### config.mk
export PLATFORM = asap7
export DESIGN_NAME = fpaddsub_prealign_pipe_flat
export DESIGN_NICKNAME = d
export VERILOG_FILES = /design/src/rtl/fpaddsub_prealign_pipe_if.sv /design/src/rtl/fpaddsub_prealign_pipe.sv /design/src/flat_wrapper.sv
export SDC_FILE = /design/constraint.sdc
export NUM_CORES = 1
export LEC_CHECK = 0
export ABC_CLOCK_PERIOD_IN_PS = 656
export BUFFER_PORTS_ARGS = -buffer_cell BUFx2_ASAP7_75t_R
export CAP_MARGIN = 10
export CORE_ASPECT_RATIO = 1.1
export CORE_MARGIN = 2.5
export CORE_UTILIZATION = 60
export CORNER = BC
export CTS_CLUSTER_DIAMETER = 8
export DETAILED_ROUTE_END_ITERATION = 12
export PLACE_DENSITY = 0.86
export SLEW_MARGIN = 40
export SYNTH_ARGS = -nofsm -noshare
export SYNTH_HDL_FRONTEND = slang
export SYNTH_SLANG_ARGS = --single-unit
### constraint.sdc
# times in ps, capacitances in fF
create_clock -name clk -period 656 [get_ports clk]
set_input_delay 0 -clock clk [delete_from_list [all_inputs] [get_ports clk]]
set_output_delay 0 -clock clk [all_outputs]
set_load 1 [all_outputs]
### src/rtl/fpaddsub_prealign_pipe_if.sv
// Operand/result handshake bundle for the FP add/sub pre-alignment pipeline.
// The DUT side uses the slave modport; the producer/consumer side uses master.
interface fpaddsub_prealign_pipe_if #(
    parameter int EXP_W = 8,
    parameter int MAN_W = 23,
    parameter int GRD_W = 1
);
    logic                   in_valid;
    logic                   in_ready;
    logic [EXP_W+MAN_W:0]   in_a;
    logic [EXP_W+MAN_W:0]   in_b;
    logic                   in_op;
    logic                   out_valid;
    logic                   out_ready;
    logic                   out_sx;
    logic                   out_sy;
    logic [EXP_W-1:0]       out_ex;
    logic [MAN_W+GRD_W:0]   out_mx;
    logic [MAN_W+GRD_W:0]   out_my;
    logic [EXP_W-1:0]       out_shift;
    logic                   out_swap;
    logic                   out_nan;
    logic                   out_inf;

    modport master (
        output in_valid, in_a, in_b, in_op, out_ready,
        input  in_ready, out_valid, out_sx, out_sy, out_ex, out_mx, out_my,
               out_shift, out_swap, out_nan, out_inf
    );

    modport slave (
        input  in_valid, in_a, in_b, in_op, out_ready,
        output in_ready, out_valid, out_sx, out_sy, out_ex, out_mx, out_my,
               out_shift, out_swap, out_nan, out_inf
    );
endinterface

### src/rtl/fpaddsub_prealign_pipe.sv
// Two-stage FP add/sub pre-alignment: unpack/classify (S1), then magnitude order and shift (S2).
// Define FPADDSUB_DENORM_EN to keep denormal fractions; otherwise denormal inputs flush to zero.
module fpaddsub_prealign_pipe #(
    parameter int EXP_W = 8,
    parameter int MAN_W = 23,
    parameter int GRD_W = 1
) (
    input  logic                   clk,
    input  logic                   rst_n,
    fpaddsub_prealign_pipe_if.slave bus
);
    localparam int W  = 1 + EXP_W + MAN_W;
    localparam int MW = MAN_W + 1 + GRD_W;
    localparam logic [EXP_W:0] SAT_SHIFT = (EXP_W+1)'(MAN_W + GRD_W + 2);

    typedef struct packed {
        logic             sign;
        logic [EXP_W-1:0] exp;
        logic [MW-1:0]    mant;
        logic             inf;
        logic             nan;
    } opnd_t;

    function automatic opnd_t unpack_opnd(input logic sign, input logic [EXP_W-1:0] exp,
                                          input logic [MAN_W-1:0] frac);
        opnd_t o;
        logic  exp_zero;
        logic  exp_ones;
        exp_zero = ~|exp;
        exp_ones = &exp;
        o.sign   = sign;
        o.exp    = exp_zero ? EXP_W'(1) : exp;
`ifdef FPADDSUB_DENORM_EN
        o.mant   = {~exp_zero, frac, {GRD_W{1'b0}}};
`else
        o.mant   = exp_zero ? '0 : {1'b1, frac, {GRD_W{1'b0}}};
`endif
        o.inf    = exp_ones & ~|frac;
        o.nan    = exp_ones & |frac;
        return o;
    endfunction

    logic             s1_adv, s2_adv;
    logic             s1_valid_q, s1_valid_d;
    opnd_t            s1_a_q, s1_a_d, s1_b_q, s1_b_d;
    logic             s2_valid_q, s2_valid_d;
    logic             sx_q, sx_d, sy_q, sy_d;
    logic [EXP_W-1:0] ex_q, ex_d, shift_q, shift_d;
    logic [MW-1:0]    mx_q, mx_d, my_q, my_d;
    logic             swap_q, swap_d, nan_q, nan_d, inf_q, inf_d;
    logic             swap_c;
    logic [EXP_W:0]   diff_c;

    always_comb begin
        s2_adv     = ~s2_valid_q | bus.out_ready;
        s1_adv     = ~s1_valid_q | s2_adv;
        s1_valid_d = s1_valid_q;
        s1_a_d     = s1_a_q;
        s1_b_d     = s1_b_q;
        s2_valid_d = s2_valid_q;
        sx_d       = sx_q;
        sy_d       = sy_q;
        ex_d       = ex_q;
        mx_d       = mx_q;
        my_d       = my_q;
        shift_d    = shift_q;
        swap_d     = swap_q;
        nan_d      = nan_q;
        inf_d      = inf_q;

        // Ties keep A as X, so only a strictly larger B swaps.
        swap_c = {s1_b_q.exp, s1_b_q.mant} > {s1_a_q.exp, s1_a_q.mant};
        diff_c = swap_c ? ({1'b0, s1_b_q.exp} - {1'b0, s1_a_q.exp})
                        : ({1'b0, s1_a_q.exp} - {1'b0, s1_b_q.exp});

        if (s1_adv) begin
            s1_valid_d = bus.in_valid;
            if (bus.in_valid) begin
                s1_a_d = unpack_opnd(bus.in_a[W-1], bus.in_a[W-2 -: EXP_W], bus.in_a[MAN_W-1:0]);
                s1_b_d = unpack_opnd(bus.in_b[W-1] ^ bus.in_op, bus.in_b[W-2 -: EXP_W],
                                     bus.in_b[MAN_W-1:0]);
            end
        end

        if (s2_adv) begin
            s2_valid_d = s1_valid_q;
            if (s1_valid_q) begin
                swap_d  = swap_c;
                sx_d    = swap_c ? s1_b_q.sign : s1_a_q.sign;
                sy_d    = swap_c ? s1_a_q.sign : s1_b_q.sign;
                ex_d    = swap_c ? s1_b_q.exp  : s1_a_q.exp;
                mx_d    = swap_c ? s1_b_q.mant : s1_a_q.mant;
                my_d    = swap_c ? s1_a_q.mant : s1_b_q.mant;
                shift_d = (diff_c > SAT_SHIFT) ? SAT_SHIFT[EXP_W-1:0] : diff_c[EXP_W-1:0];
                nan_d   = s1_a_q.nan | s1_b_q.nan
                        | (s1_a_q.inf & s1_b_q.inf & (s1_a_q.sign ^ s1_b_q.sign));
                inf_d   = (s1_a_q.inf | s1_b_q.inf)
                        & ~(s1_a_q.nan | s1_b_q.nan
                            | (s1_a_q.inf & s1_b_q.inf & (s1_a_q.sign ^ s1_b_q.sign)));
            end
        end
    end

    always_ff @(posedge clk) begin
        if (!rst_n) begin
            s1_valid_q <= 1'b0;
            s1_a_q     <= '0;
            s1_b_q     <= '0;
            s2_valid_q <= 1'b0;
            sx_q       <= 1'b0;
            sy_q       <= 1'b0;
            ex_q       <= '0;
            mx_q       <= '0;
            my_q       <= '0;
            shift_q    <= '0;
            swap_q     <= 1'b0;
            nan_q      <= 1'b0;
            inf_q      <= 1'b0;
        end else begin
            s1_valid_q <= s1_valid_d;
            s1_a_q     <= s1_a_d;
            s1_b_q     <= s1_b_d;
            s2_valid_q <= s2_valid_d;
            sx_q       <= sx_d;
            sy_q       <= sy_d;
            ex_q       <= ex_d;
            mx_q       <= mx_d;
            my_q       <= my_d;
            shift_q    <= shift_d;
            swap_q     <= swap_d;
            nan_q      <= nan_d;
            inf_q      <= inf_d;
        end
    end

    assign bus.in_ready  = s1_adv;
    assign bus.out_valid = s2_valid_q;
    assign bus.out_sx    = sx_q;
    assign bus.out_sy    = sy_q;
    assign bus.out_ex    = ex_q;
    assign bus.out_mx    = mx_q;
    assign bus.out_my    = my_q;
    assign bus.out_shift = shift_q;
    assign bus.out_swap  = swap_q;
    assign bus.out_nan   = nan_q;
    assign bus.out_inf   = inf_q;
endmodule

### src/flat_wrapper.sv
// flat-port wrapper written by rule: the top's interface ports become plain ports
module fpaddsub_prealign_pipe_flat 
#(
    parameter int EXP_W = 8,
    parameter int MAN_W = 23,
    parameter int GRD_W = 1
)
  (clk, rst_n, bus_in_valid, bus_in_a, bus_in_b, bus_in_op, bus_out_ready, bus_in_ready, bus_out_valid, bus_out_sx, bus_out_sy, bus_out_ex, bus_out_mx, bus_out_my, bus_out_shift, bus_out_swap, bus_out_nan, bus_out_inf);
  fpaddsub_prealign_pipe_if #(.EXP_W(EXP_W), .MAN_W(MAN_W), .GRD_W(GRD_W)) bus_i ();
  input  logic clk;
  input  logic rst_n;
  input wire logic [$bits(bus_i.in_valid)-1:0] bus_in_valid;
  input wire logic [$bits(bus_i.in_a)-1:0] bus_in_a;
  input wire logic [$bits(bus_i.in_b)-1:0] bus_in_b;
  input wire logic [$bits(bus_i.in_op)-1:0] bus_in_op;
  input wire logic [$bits(bus_i.out_ready)-1:0] bus_out_ready;
  output wire logic [$bits(bus_i.in_ready)-1:0] bus_in_ready;
  output wire logic [$bits(bus_i.out_valid)-1:0] bus_out_valid;
  output wire logic [$bits(bus_i.out_sx)-1:0] bus_out_sx;
  output wire logic [$bits(bus_i.out_sy)-1:0] bus_out_sy;
  output wire logic [$bits(bus_i.out_ex)-1:0] bus_out_ex;
  output wire logic [$bits(bus_i.out_mx)-1:0] bus_out_mx;
  output wire logic [$bits(bus_i.out_my)-1:0] bus_out_my;
  output wire logic [$bits(bus_i.out_shift)-1:0] bus_out_shift;
  output wire logic [$bits(bus_i.out_swap)-1:0] bus_out_swap;
  output wire logic [$bits(bus_i.out_nan)-1:0] bus_out_nan;
  output wire logic [$bits(bus_i.out_inf)-1:0] bus_out_inf;
  assign bus_i.in_valid = bus_in_valid;
  assign bus_i.in_a = bus_in_a;
  assign bus_i.in_b = bus_in_b;
  assign bus_i.in_op = bus_in_op;
  assign bus_i.out_ready = bus_out_ready;
  assign bus_in_ready = bus_i.in_ready;
  assign bus_out_valid = bus_i.out_valid;
  assign bus_out_sx = bus_i.out_sx;
  assign bus_out_sy = bus_i.out_sy;
  assign bus_out_ex = bus_i.out_ex;
  assign bus_out_mx = bus_i.out_mx;
  assign bus_out_my = bus_i.out_my;
  assign bus_out_shift = bus_i.out_shift;
  assign bus_out_swap = bus_i.out_swap;
  assign bus_out_nan = bus_i.out_nan;
  assign bus_out_inf = bus_i.out_inf;
  fpaddsub_prealign_pipe #(.EXP_W(EXP_W), .MAN_W(MAN_W), .GRD_W(GRD_W)) u_core (.clk(clk), .rst_n(rst_n), .bus(bus_i));
endmodule
==> reports/summary.log, run 1 <==
INFO  outcome        status=completed
INFO  critical_path  path_max_fanout=42
INFO  timing         tns=0ps
INFO  floorplan      floorplan.die.width=18.3µm
INFO  finish         fin_area=152µm²
INFO  cts            worst_skew_pair_latency=63ps
INFO  logic_synthesis synth.yosys.warnings=1
INFO  hold_path      holdCritStartpoint=bus_in_a[23]
INFO  finish         drive_above_1_share=51.2%
INFO  detailed_routing vias_per_cell=7.41
INFO  critical_path  critical_path_at=519ps
INFO  logic_synthesis synth.top_cells.by_count=INVx1_ASAP7_75t_R (143), DFFHQNx1_ASAP7_75t_R (138), AO21x1_ASAP7_75t_R (137)
INFO  cts            post_cts_hold_buffer_count=234
INFO  detailed_routing avgRoutedWirePerCell=2.32µm
INFO  timing         setup_viol=0
INFO  timing         hold_slack=4.79ps
INFO  floorplan      floorplan.initialDensity=61.7%
INFO  cts            post_cts_resize_count=0
INFO  logic_synthesis synth-async-reset-ratio=0%
INFO  timing         worst_slew_margin=51.0%
INFO  timing         timing.fmax=2150MHz
INFO  pwr            peakVddDrop=2.56mV
INFO  cts            cts_tree=built
INFO  cts            clock_tree.root_cell=BUFx4_ASAP7_75t_R
INFO  finish         layout.nets=1389
INFO  floorplan      die_height=19.6µm
INFO  detailed_routing wl_m4=395µm
INFO  floorplan      fp.coreArea=189µm²
INFO  logic_synthesis synth_sequential_area_ratio=34.5%
INFO  hold_path      timing.hold.worst.class=input pin to flop
INFO  critical_path  r2r_start=u_core.s1_b_q[27]
INFO  logic_synthesis netlist_area=117µm²
INFO  cts            tritoncts_num_sinks=138
INFO  global_routing first_global_vias=9538
INFO  finish         area_growth_from_synthesis_to_final_layout=30.5%
INFO  timing         final_period_minus_worst_setup_slack=466ps
INFO  floorplan      ports=142
INFO  logic_synthesis synth.top_cell.area_share=34.5%
INFO  floorplan      dieArea=359µm²
INFO  timing         unrepaired_setup_endpoints_after_global_routing=false
INFO  logic_synthesis avgSynthCellArea=0.122µm²
INFO  timing         tightest_slew=157ps
INFO  timing         slew_viol_final=0
INFO  detailed_routing top_signal_layer_used=M5
INFO  global_routing groute.usage.overall=10.4%
INFO  critical_path  timing.critical_path.cells=INVx1, NAND2x1, FAx1, MAJx2, MAJx2, AO221x1, OR3x1, OR3x1, BUFx6f, AO22x1, AO32x1, NAND3x1, AO33x2
INFO  critical_path  setup.worst_path.end_class=flop
INFO  pwr            leakage_power=96.3nW
INFO  global_routing grt_start_max_net_pins=84
INFO  critical_path  critPathTopFamily=simple AND/OR/NAND/NOR gates
INFO  global_routing globalRoute.totalOverflow=0
INFO  timing         timing.final.crit_share=71.1%
INFO  detailed_routing num_vias=10.7k
INFO  critical_path  worst-setup-path-type=flop to flop
INFO  logic_synthesis synth_cell_types=44
INFO  global_routing global_route_wire_length_before_repair=4900µm
INFO  critical_path  setup.worst_path.start_class=flop
INFO  placed_design  place_congestion=0.595
INFO  logic_synthesis synth.top_cells.by_area=DFFHQNx1_ASAP7_75t_R (34%), AO21x1_ASAP7_75t_R (10%), OA211x2_ASAP7_75t_R (8.8%)
INFO  detailed_routing totalWireLength=3340µm
INFO  critical_path  critical_path.max_stage_delay=65ps
INFO  critical_path  timing.critical_path.slowest_stage_cell=OR3x1_ASAP7_75t_R
INFO  logic_synthesis synth_cells=954
INFO  cts            longest_clk_path_bufs=2
INFO  detailed_routing drt_drc_violations_left=0
INFO  detailed_routing postRouteAntennaNets=0
INFO  critical_path  cp-startpoint=u_core.s1_b_q[27]
INFO  cts            post-cts-setup-buffer-count=0
INFO  logic_synthesis ys_seq_elements=138
INFO  cts            numCtsBuffers=17
INFO  finish         n_fill_cell=766
INFO  detailed_routing first_iter_violations=285
INFO  cts            cts_max_level=4
INFO  placed_design  dp_hpwl=2000µm
INFO  critical_path  timing.critical_path.buf_inv=2
INFO  critical_path  worst_ep_required_time=709ps
INFO  logic_synthesis yosysTopAreaCell=DFFHQNx1_ASAP7_75t_R
INFO  detailed_routing wl_m2=1010µm
INFO  detailed_routing detailedRoute.firstPassIterationCount=4
INFO  pwr            power.density_cell_area=7560mW/mm²
INFO  finish         final_core_util=80.5%
INFO  finish         antenna_cells=0
INFO  cts            clkSlewWorstSetupHoldPaths=14ps
INFO  job            max_cap_violations=0
INFO  timing         skew=3.98ps
INFO  floorplan      row_count=53
INFO  logic_synthesis synth.most_common_cell=INVx1_ASAP7_75t_R
INFO  detailed_routing routed-wl-m3=1750µm
INFO  logic_synthesis synth-main-ff-cell=DFFHQNx1_ASAP7_75t_R
INFO  timing         hold_viol=0
INFO  placed_design  cell_area_reported_after_detailed_placement=125µm²
INFO  placed_design  place.port_buffers=136
INFO  pwr            total_power=1.15mW
[state kept, by name (all words and copies together), names as in the netlist, 5 cells and up]
signal / count
u_core.s1_a_q: 35
u_core.bus.out_my: 24
u_core.bus.out_mx: 24
u_core.bus.out_shift: 5
u_core.bus.out_ex: 8
u_core.s1_b_q: 35
[cell usage in the layout (no fill, tap or decap), drive strengths merged, types with 4 or more instances in the layout]
master / instances
AND2: 78
AND3: 7
AND4: 10
AO21: 137
AO22: 56
AO31: 4
AOI22: 5
AOI221: 4
BUF: 442
DFFHQN: 138
INV: 151
MAJ: 12
NAND2: 25
NOR2: 4
OA21: 8
OA211: 88
OAI21: 5
OAI22: 4
OR2: 7
OR3: 66
OR4: 15
OR5: 7
TIELO: 5
XNOR2: 23
XOR2: 6
[through the flow]
step | setup slack, ps | std cells
2_1_floorplan | 304 | 958
6_report | 190 | 1437
4_1_cts | 204 | 1397
5_1_grt | 185 | 1437
3_3_place_gp | 208 | 1130
3_5_place_dp | 203 | 1131
[layout make-up]
type,instances,area [µm²],share of cell area [%]
clock buffers,25,5.93,3.90
clock inverters,7,0.860,0.565
inverters,145,6.39,4.19
multi-input cells,594,64.0,42.0
flip-flops and latches,138,40.2,26.4
well taps,106,3.09,2.03
tie cells,5,0.219,0.144
repair buffers,417,31.6,20.7
[layer usage]
| metal | vias up | global-route usage (%) |
|---|---|---|
| M1 | 4040 | - |
| M2 | 5553 | 20.0 |
| M3 | 900 | 22.9 |
| M4 | 162 | 4.02 |
| M5 | 0 | 3.36 |
| M6 | 0 | 0 |
| M7 | - | 0 |
[kinds of logic after synthesis]
logic type | synth area share [%]
compound gates | 31.4
xor+xnor | 4.03
fa+ha+maj | 1.70
buf+inv | 10.6
flops | 34.5
other cells | 0.0375
simple gates | 17.8
[final timing paths]
| path | endpoint | slack [ps] | cells after the start |
|---|---|---|---|
| worst min register to register | u_core.bus.out_nan | 47 | 1 |
| worst min-delay path | u_core.s1_a_q[1] | 5 | 7 |
| worst max register to register | u_core.bus.out_shift[2] | 190 | 13 |
| worst max-delay path | u_core.bus.out_shift[2] | 190 | 13 |
[power breakdown]
part / internal [mW] / switching, mW / total, mW / leakage, nW
sequential: 0.347 / 0.0156 / 0.362 / 22.3
clock: 0.266 / 0.147 / 0.414 / 6.31
combinational: 0.198 / 0.178 / 0.376 / 67.7
[worst reg2reg max path, stage by stage (launching register included)]
cell	delay [ps]
DFFHQNx1_ASAP7_75t_R	58
INVx1_ASAP7_75t_R	25
NAND2x1_ASAP7_75t_R	18
FAx1_ASAP7_75t_R	29
MAJx2_ASAP7_75t_R	28
MAJx2_ASAP7_75t_R	22
AO221x1_ASAP7_75t_R	26
OR3x1_ASAP7_75t_R	31
OR3x1_ASAP7_75t_R	66
BUFx6f_ASAP7_75t_R	39
AO22x1_ASAP7_75t_R	50
AO32x1_ASAP7_75t_R	26
NAND3x1_ASAP7_75t_R	16
AO33x2_ASAP7_75t_R	23
No activity file was read; power rests on OpenSTA's default activity.
==> inputs of run 2 (changes only) <==
--- a/config.mk
+++ b/config.mk
@@ -5,16 +5,17 @@
 export SDC_FILE = /design/constraint.sdc
 export NUM_CORES = 1
 export LEC_CHECK = 0
-export ABC_CLOCK_PERIOD_IN_PS = 656
+export ABC_AREA = 1
+export ABC_CLOCK_PERIOD_IN_PS = 410
 export BUFFER_PORTS_ARGS = -buffer_cell BUFx2_ASAP7_75t_R
 export CAP_MARGIN = 10
 export CORE_ASPECT_RATIO = 1.1
 export CORE_MARGIN = 2.5
-export CORE_UTILIZATION = 60
+export CORE_UTILIZATION = 53
 export CORNER = BC
 export CTS_CLUSTER_DIAMETER = 8
 export DETAILED_ROUTE_END_ITERATION = 12
-export PLACE_DENSITY = 0.86
+export PLACE_DENSITY = 0.8
 export SLEW_MARGIN = 40
 export SYNTH_ARGS = -nofsm -noshare
 export SYNTH_HDL_FRONTEND = slang
==> constraint.sdc (replaced) <==
# times in ps, capacitances in fF
create_clock -name clk -period 410 [get_ports clk]
set_input_delay 0 -clock clk [delete_from_list [all_inputs] [get_ports clk]]
set_output_delay 0 -clock clk [all_outputs]
set_load 1 [all_outputs]
==> run 2 against run 1 <==
Against the previous run:
- clock power increased by 65%
- synthesized area increased by 5.3%
- sequential power increased by 62%
- count of clock-buffer cells in the layout increased by 2
==> reports/summary.log, run 2 <==
INFO  outcome        status=completed
INFO  pwr            power.density_cell_area=11200mW/mm² [+48%]
INFO  cts            post-cts-setup-buffer-count=0 [unchanged]
INFO  cts            longest_clk_path_bufs=2 [unchanged]
INFO  global_routing groute.usage.overall=9.22% [-1.2 points]
INFO  detailed_routing vias_per_cell=6.65 [-10%]
INFO  critical_path  setup.worst_path.end_class=flop
INFO  finish         layout_commonest_cell=BUFx2_ASAP7_75t_R
INFO  finish         reg_top3=u_core.s1_a_q: 35 flops, u_core.s1_b_q: 35 flops
INFO  timing         timing.final.crit_share=89.6% [+19 points]
INFO  logic_synthesis synth-main-ff-cell=DFFHQNx1_ASAP7_75t_R
INFO  critical_path  critical_path_at=415ps [-104 ps]
INFO  placed_design  place.port_buffers=136 [unchanged]
INFO  logic_synthesis synth_sequential_area_ratio=32.7% [-1.7 points]
INFO  pwr            power.clock.fraction=38.6% [+2.7 points]
INFO  cts            cts_max_level=4 [unchanged]
INFO  timing         unrepaired_setup_endpoints_after_global_routing=false
INFO  logic_synthesis netlist_area=123µm² [+5.3%]
INFO  critical_path  worst-setup-path-type=flop to flop
INFO  critical_path  worst_ep_required_time=458ps [-251 ps]
INFO  global_routing globalRoute.totalOverflow=0 [unchanged]
INFO  placed_design  cell_area_reported_after_detailed_placement=133µm² [+6.6%]
INFO  detailed_routing first_iter_violations=154 [-46%]
INFO  timing         skew=4.41ps [+0.431 ps]
INFO  hold_path      timing.hold.worst.class=input pin to flop
INFO  timing         layout_setup_ws=42.7ps [-147 ps]
INFO  timing         tns=0ps [unchanged]
INFO  floorplan      die_height=21.0µm [+6.9%]
INFO  floorplan      row_count=58 [+9.4%]
INFO  critical_path  path_max_fanout=31 [-26%]
INFO  logic_synthesis synth.most_common_cell=INVx1_ASAP7_75t_R
INFO  logic_synthesis synth.top_cells.by_count=INVx1_ASAP7_75t_R (162), DFFHQNx1_ASAP7_75t_R (138), AO21x1_ASAP7_75t_R (128)
INFO  detailed_routing postRouteAntennaNets=0 [unchanged]
INFO  logic_synthesis synth.top_cells.by_area=DFFHQNx1_ASAP7_75t_R (33%), AO21x1_ASAP7_75t_R (9.1%), AOI21x1_ASAP7_75t_R (8.4%)
INFO  timing         slew_viol_final=0 [unchanged]
INFO  timing         setup_viol=0 [unchanged]
INFO  global_routing grt-busiest-layer=M2
INFO  pwr            peakVddDrop=3.42mV [+33%]
INFO  finish         final_cell_mix=BUFx2_ASAP7_75t_R (395), INVx1_ASAP7_75t_R (160), DFFHQNx1_ASAP7_75t_R (138), AO21x1_ASAP7_75t_R (128), NAND2x1_ASAP7_75t_R (118)
INFO  global_routing grt_start_max_net_pins=74 [-12%]
INFO  timing         hold_viol=0 [unchanged]
INFO  finish         n_fill_cell=1111 [+45%]
INFO  detailed_routing drt_drc_violations_left=0 [unchanged]
INFO  detailed_routing avgRoutedWirePerCell=2.05µm [-12%]
INFO  job            max_cap_violations=0 [unchanged]
INFO  global_routing global_route_wire_length_before_repair=4930µm [+0.69%]
INFO  timing         tightest_slew=167ps [+10.4 ps]
INFO  detailed_routing totalWireLength=3140µm [-6.0%]
INFO  timing         timing.fmax=2720MHz [+27%]
INFO  global_routing first_global_vias=9505 [-0.35%]
INFO  floorplan      dieArea=409µm² [+14%]
INFO  logic_synthesis synth-async-reset-ratio=0% [unchanged]
INFO  pwr            total_internal_power=1.24mW [+53%]
INFO  detailed_routing num_vias=10.2k [-4.5%]
INFO  cts            clkSlewWorstSetupHoldPaths=12ps [-2 ps]
INFO  logic_synthesis synth_cells=1037 [+8.7%]
INFO  pwr            leakage_power=96.6nW [+0.30%]
INFO  cts            post_cts_resize_count=0 [unchanged]
INFO  floorplan      floorplan.initialDensity=54.3% [-7.4 points]
INFO  logic_synthesis synth_cell_types=40 [-9.1%]
INFO  timing         final_period_minus_worst_setup_slack=367ps [-98.9 ps]
INFO  logic_synthesis synth.yosys.warnings=1 [unchanged]
INFO  cts            clock_tree.root_cell=BUFx4_ASAP7_75t_R
INFO  global_routing grt_use_m2=20.4% [+0.46 points]
INFO  cts            numCtsBuffers=17 [unchanged]
INFO  finish         layout.nets=1473 [+6.0%]
INFO  logic_synthesis ys_seq_elements=138 [unchanged]
INFO  timing         worst_slew_margin=47.8% [-3.2 points]
INFO  global_routing grtUsagem4=3.39% [-0.63 points]
INFO  placed_design  pre_cts_slack=55.5ps [-147 ps]
INFO  logic_synthesis avgSynthCellArea=0.119µm² [-3.1%]
INFO  cts            worst_skew_pair_latency=63ps [about the same]
INFO  pwr            part_of_the_power_in_registers=33.1% [+1.6 points]
INFO  logic_synthesis yosysTopAreaCell=DFFHQNx1_ASAP7_75t_R
INFO  placed_design  place_congestion=0.557 [-6.3%]
INFO  detailed_routing detailedRoute.firstPassIterationCount=4 [unchanged]
INFO  logic_synthesis synth.top_cell.area_share=32.7% [-1.7 points]
INFO  pwr            net-switching-power=0.536mW [+58%]
INFO  floorplan      floorplan.die.width=19.5µm [+6.7%]
INFO  cts            cts_tree=built
INFO  pwr            power.switching_fraction=30.2% [+0.66 points]
INFO  finish         drive_above_1_share=42.0% [-9.2 points]
INFO  floorplan      ports=142 [unchanged]
INFO  floorplan      fp.coreArea=227µm² [+20%]
INFO  critical_path  setup.worst_path.start_class=flop
INFO  finish         antenna_cells=0 [unchanged]
INFO  pwr            combinationalPowerShare=28.3% [-4.3 points]
INFO  cts            tritoncts_num_sinks=138 [unchanged]
INFO  placed_design  dp_hpwl=2130µm [+6.8%]
INFO  finish         area_growth_from_synthesis_to_final_layout=29.0%
INFO  finish         fin_area=159µm² [+4.1%]
INFO  global_routing grt_use_m3=18.2% [-4.7 points]
run 2: kinds of logic after synthesis:
kind of cell | Yosys count | share of synthesized area [%]
xor gates and xnor gates | 35 | 4.61
and+or+nand+nor | 288 | 22.4
other | 1 | 0.0356
adders and majority gates | 5 | 0.652
DFF | 138 | 32.7
AOI/OAI and AO/OA | 338 | 29.6
buffers and inverters | 232 | 10.0
run 2: cell type report:
class | instances | area (µm²) | area share, %
tie | 5 | 0.219 | 0.138
clock buffer | 27 | 6.37 | 4.02
multi-input combinational | 666 | 70.3 | 44.3
tap | 116 | 3.38 | 2.13
clock inverter | 5 | 0.554 | 0.349
timing repair buffer | 406 | 30.0 | 18.9
sequential | 138 | 40.2 | 25.4
inverter | 168 | 7.52 | 4.74
run 2: metrics by stage:
| step | std cells | hold WS (ps) | utilization, % | total power, mW |
|---|---|---|---|---|
| detailed placement | 1240 | 18.4 | 58.6 | 1.04 |
| global route | 1531 | 0.504 | 70.0 | 1.81 |
| global placement | 1240 | 18.2 | 58.6 | 1.03 |
| finish | 1531 | 2.14 | 70.0 | 1.77 |
| floorplan | 1041 | 5.12 | - | 0.972 |
| CTS | 1527 | -3.45 | 69.9 | 1.77 |
run 2: critical path: stages, from the launching register on:
cell,delay (ps)
DFFHQNx1_ASAP7_75t_R,51
NAND2x1_ASAP7_75t_R,30
FAx1_ASAP7_75t_R,28
INVx1_ASAP7_75t_R,21
OAI21x1_ASAP7_75t_R,17
AOI21x1_ASAP7_75t_R,14
OAI21x1_ASAP7_75t_R,15
INVx1_ASAP7_75t_R,11
AOI21x1_ASAP7_75t_R,35
BUFx6f_ASAP7_75t_R,34
BUFx6f_ASAP7_75t_R,23
AO21x1_ASAP7_75t_R,25
AO21x1_ASAP7_75t_R,19
AOI21x1_ASAP7_75t_R,9
run 2: repair_timing:
item                                    in CTS  in global routing
endpoints found under the setup margin       0                  0
hold endpoints to repair                    85                  4
hold buffers                               255                  4
run 2: final timing paths:
check | slack, ps | cells after the start | to | start
hold / removal | 2 | 6 | u_core.s1_b_q[1] | bus_in_b[22]
setup / recovery | 43 | 13 | u_core.bus.out_my[14] | u_core.s1_a_q[27]
setup reg to reg | 43 | 13 | u_core.bus.out_my[14] | u_core.s1_a_q[27]
hold reg to reg | 41 | 1 | u_core.bus.out_ex[7] | u_core.bus.out_ex[7]
run 2: per-layer routing:
metal,vias to the layer above,routed length [µm]
M1,4065,-
M2,5321,1150
M3,677,1460
M4,111,378
M5,2,151
M6,0,0
M7,-,0
run 2: power groups by stage:
stage | combinational (mW) | clock, mW | sequential, mW
2_1_floorplan | 0.376 | 0 | 0.596
3_3_place_gp | 0.433 | 0 | 0.602
3_5_place_dp | 0.436 | 0 | 0.602
4_1_cts | 0.497 | 0.685 | 0.588
5_1_grt | 0.524 | 0.700 | 0.590
6_report | 0.502 | 0.684 | 0.588
==> inputs of run 3 (changes only) <==
--- a/config.mk
+++ b/config.mk
@@ -11,11 +11,12 @@
 export CAP_MARGIN = 10
 export CORE_ASPECT_RATIO = 1.1
 export CORE_MARGIN = 2.5
-export CORE_UTILIZATION = 53
+export CORE_UTILIZATION = 54
 export CORNER = BC
+export CTS_BUF_LIST = BUFx4_ASAP7_75t_R
 export CTS_CLUSTER_DIAMETER = 8
 export DETAILED_ROUTE_END_ITERATION = 12
-export PLACE_DENSITY = 0.8
+export PLACE_DENSITY = 0.81
 export SLEW_MARGIN = 40
 export SYNTH_ARGS = -nofsm -noshare
 export SYNTH_HDL_FRONTEND = slang
==> run 3 against run 2 <==
Against the previous run:
- global-route usage down 0.62 points
- register-to-register slack improved by 18 ps
- clock skew grew 0.13 ps
- flip-flop and latch count stayed put
- worst setup slack better by 18 ps
- utilization fell by 0.94 points
- power down 20%
- sequential power decreased by 0.9%
- count of clock-buffer cells in the layout down 9
- combinational power fell by 2%
- cell count shrank 2.9%
- critical path type unchanged
==> reports/summary.log, run 3 (synthesis gave the netlist of run 2 again) <==
INFO  timing         hold_slack=2.33ps [+0.185 ps]
INFO  cts            cts_max_level=4 [unchanged]
INFO  finish         final_core_util=69.0% [-0.94 points]
INFO  hold_path      worst_hold_path.num_cells=6 [unchanged]
INFO  placed_design  dp_hpwl=2110µm [-1.1%]
INFO  critical_path  cp-startpoint=u_core.s1_a_q[27]
INFO  floorplan      floorplan.initialDensity=55.8% [+1.6 points]
INFO  floorplan      die_height=20.8µm [-0.71%]
INFO  critical_path  critical_path.max_stage_delay=52ps [about the same]
INFO  pwr            peakVddDrop=2.70mV [-21%]
INFO  placed_design  pre_cts_slack=64.9ps [+9.44 ps]
INFO  critical_path  r2r-end=u_core.bus.out_ex[0]
INFO  detailed_routing totalWireLength=2950µm [-6.2%]
INFO  timing         hold_viol=0 [unchanged]
INFO  floorplan      dieArea=404µm² [-1.4%]
INFO  pwr            leakage_power=90.4nW [-6.5%]
INFO  global_routing first_global_vias=9138 [-3.9%]
INFO  critical_path  r2r_start=u_core.s1_a_q[27]
INFO  pwr            power.switching_fraction=36.2% [+5.9 points]
INFO  critical_path  path_max_fanout=31 [unchanged]
INFO  timing         unrepaired_setup_endpoints_after_global_routing=false
INFO  cts            post-cts-setup-buffer-count=0 [unchanged]
INFO  timing         slew_viol_final=0 [unchanged]
INFO  detailed_routing wl_m4=330µm [-13%]
INFO  detailed_routing vias_per_cell=6.60 [-0.69%]
INFO  critical_path  worst-setup-path-type=flop to flop
INFO  floorplan      fp.coreArea=220µm² [-2.8%]
INFO  detailed_routing num_vias=9815 [-3.5%]
INFO  pwr            combinationalPowerShare=34.8% [+6.5 points]
INFO  pwr            power.clock.fraction=23.9% [-15 points]
INFO  timing         setup_viol=0 [unchanged]
INFO  critical_path  timing.critical_path.slowest_stage_cell=DFFHQNx1_ASAP7_75t_R
INFO  pwr            part_of_the_power_in_registers=41.3% [+8.2 points]
INFO  critical_path  cp_dominant_cell_by_count=AOI21x1_ASAP7_75t_R
INFO  floorplan      floorplan.die.width=19.4µm [-0.69%]
INFO  cts            post_cts_resize_count=0 [unchanged]
INFO  finish         final_cell_mix=BUFx2_ASAP7_75t_R (348), INVx1_ASAP7_75t_R (160), DFFHQNx1_ASAP7_75t_R (138), AO21x1_ASAP7_75t_R (128), NAND2x1_ASAP7_75t_R (118)
INFO  floorplan      ports=142 [unchanged]
INFO  job            max_cap_violations=0 [unchanged]
INFO  placed_design  place.port_buffers=136 [unchanged]
INFO  finish         reg_top3=u_core.s1_a_q: 35 flops, u_core.s1_b_q: 35 flops
INFO  timing         timing.final.crit_share=85.2% [-4.4 points]
INFO  detailed_routing drt_drc_violations_left=0 [unchanged]
INFO  finish         layout.nets=1431 [-2.9%]
INFO  critical_path  critPathCapture=u_core.bus.out_ex[0]
INFO  cts            worst_skew_pair_latency=58ps [-5 ps]
INFO  detailed_routing postRouteAntennaNets=0 [unchanged]
INFO  cts            numCtsBuffers=17 [unchanged]
INFO  critical_path  timing.critical_path.cells=NAND2x1, FAx1, INVx1, OAI21x1, AOI21x1, OAI21x1, INVx1, AOI21x1, BUFx3, AO21x1, AO21x1, AOI21x1
INFO  critical_path  setup.reg_to_reg.worst_slack=61ps [+18 ps]
INFO  timing         layout_setup_ws=60.6ps [+17.8 ps]
INFO  finish         antenna_cells=0 [unchanged]
INFO  timing         skew=4.55ps [+0.135 ps]
INFO  critical_path  setup.worst_path.start_class=flop
INFO  cts            cts_tree=built
INFO  outcome        status=completed
INFO  hold_path      timing.hold.worst.class=input pin to flop
INFO  pwr            net-switching-power=0.510mW [-4.8%]
INFO  critical_path  timing.critical_path.buf_inv=3 [-1]
INFO  detailed_routing avgRoutedWirePerCell=1.98µm [-3.4%]
INFO  pwr            total_internal_power=0.900mW [-27%]
INFO  critical_path  critical_path_depth=12 [-1]
INFO  global_routing globalRoute.totalOverflow=0 [unchanged]
INFO  placed_design  place_congestion=0.553 [-0.74%]
INFO  pwr            power.density_cell_area=9280mW/mm² [-17%]
INFO  finish         n_fill_cell=1097 [-1.3%]
INFO  detailed_routing wl_m2=1090µm [-5.0%]
INFO  detailed_routing top_signal_layer_used=M5
INFO  timing         worst_slew_margin=54.4% [+6.6 points]
INFO  detailed_routing first_iter_violations=179 [+16%]
INFO  global_routing groute.usage.overall=8.60% [-0.62 points]
INFO  timing         tns=0ps [unchanged]
INFO  cts            longest_clk_path_bufs=2 [unchanged]
INFO  finish         drive_above_1_share=40.3% [-1.8 points]
INFO  critical_path  critPathTopFamily=compound AO/OA/AOI/OAI gates
INFO  global_routing grt_start_max_net_pins=74 [unchanged]
INFO  timing         tightest_slew=146ps [-21.2 ps]
INFO  cts            tritoncts_num_sinks=138 [unchanged]
INFO  critical_path  r2r_depth=12 [-1]
INFO  detailed_routing routed-wl-m3=1380µm [-5.5%]
INFO  cts            clock_tree.root_cell=BUFx4_ASAP7_75t_R
INFO  pwr            total_power=1.41mW [-20%]
INFO  critical_path  setup.worst_path.end_class=flop
INFO  timing         timing.fmax=2860MHz [+5.1%]
INFO  floorplan      row_count=57 [-1.7%]
INFO  finish         layout_commonest_cell=BUFx2_ASAP7_75t_R
INFO  timing         final_period_minus_worst_setup_slack=349ps [-17.8 ps]
INFO  global_routing global_route_wire_length_before_repair=4550µm [-7.8%]
INFO  critical_path  worst_ep_required_time=454ps [-4 ps]
INFO  cts            clkSlewWorstSetupHoldPaths=20ps [+8 ps]
INFO  detailed_routing detailedRoute.firstPassIterationCount=3 [-1]
INFO  finish         area_growth_from_synthesis_to_final_layout=23.7%
INFO  critical_path  critical_path_at=394ps [-22 ps]
run 3: worst min-delay path by stage:
stage	start	endpoint	slack (ps)
after floorplan	bus_in_b[23]	u_core.s1_b_q[27]	5
after global placement	bus_in_valid	u_core.s1_valid_q	18
after detailed placement	bus_in_valid	u_core.s1_valid_q	18
after CTS	bus_in_a[30]	u_core.s1_a_q[34]	0.1
after global routing	bus_in_b[17]	u_core.s1_b_q[20]	0.3
final	bus_in_b[17]	u_core.s1_b_q[20]	2
run 3: cell type report:
class	instances	area, µm²	share of cell area [%]
Clock buffer	18	1.84	1.21
Clock inverter	14	1.40	0.921
Inverter	168	7.52	4.95
Multi-Input combinational cell	666	70.3	46.3
Sequential cell	138	40.2	26.5
Tap cell	114	3.32	2.19
Tie cell	5	0.219	0.144
Timing Repair Buffer	364	27.2	17.9
run 3: metal layers:
layer	GRT usage, %	vias to the layer above
M3	17.0	582
M7	0	-
M4	3.41	108
M2	18.6	5141
M6	0	0
M1	-	3984
M5	2.88	0
run 3: power groups by stage:
stage          Clock, mW  Sequential, mW  Combinational [mW]
2_1_floorplan          0           0.596               0.376
6_report           0.337           0.583               0.491
5_1_grt            0.353           0.585               0.513
3_3_place_gp           0           0.601               0.433
4_1_cts            0.338           0.583               0.488
3_5_place_dp           0           0.602               0.438
run 3: repair_timing:
item / in CTS / in global routing
hold endpoints to repair: 71 / 23
hold buffers: 208 / 4
setup endpoints to repair: 0 / 0
run 3: per-stage QoR:
stage                     area (µm²)  std cells
after global routing             152       1487
after global placement           133       1241
after floorplan                  123       1041
after detailed placement         133       1241
final                            152       1487
after CTS                        151       1481
run 3: tightest hold or removal path, delay by kind of cell:
family,cells,cell delay (ps)
buf+inv,4,47
simple gates,1,13
compound gates,1,12
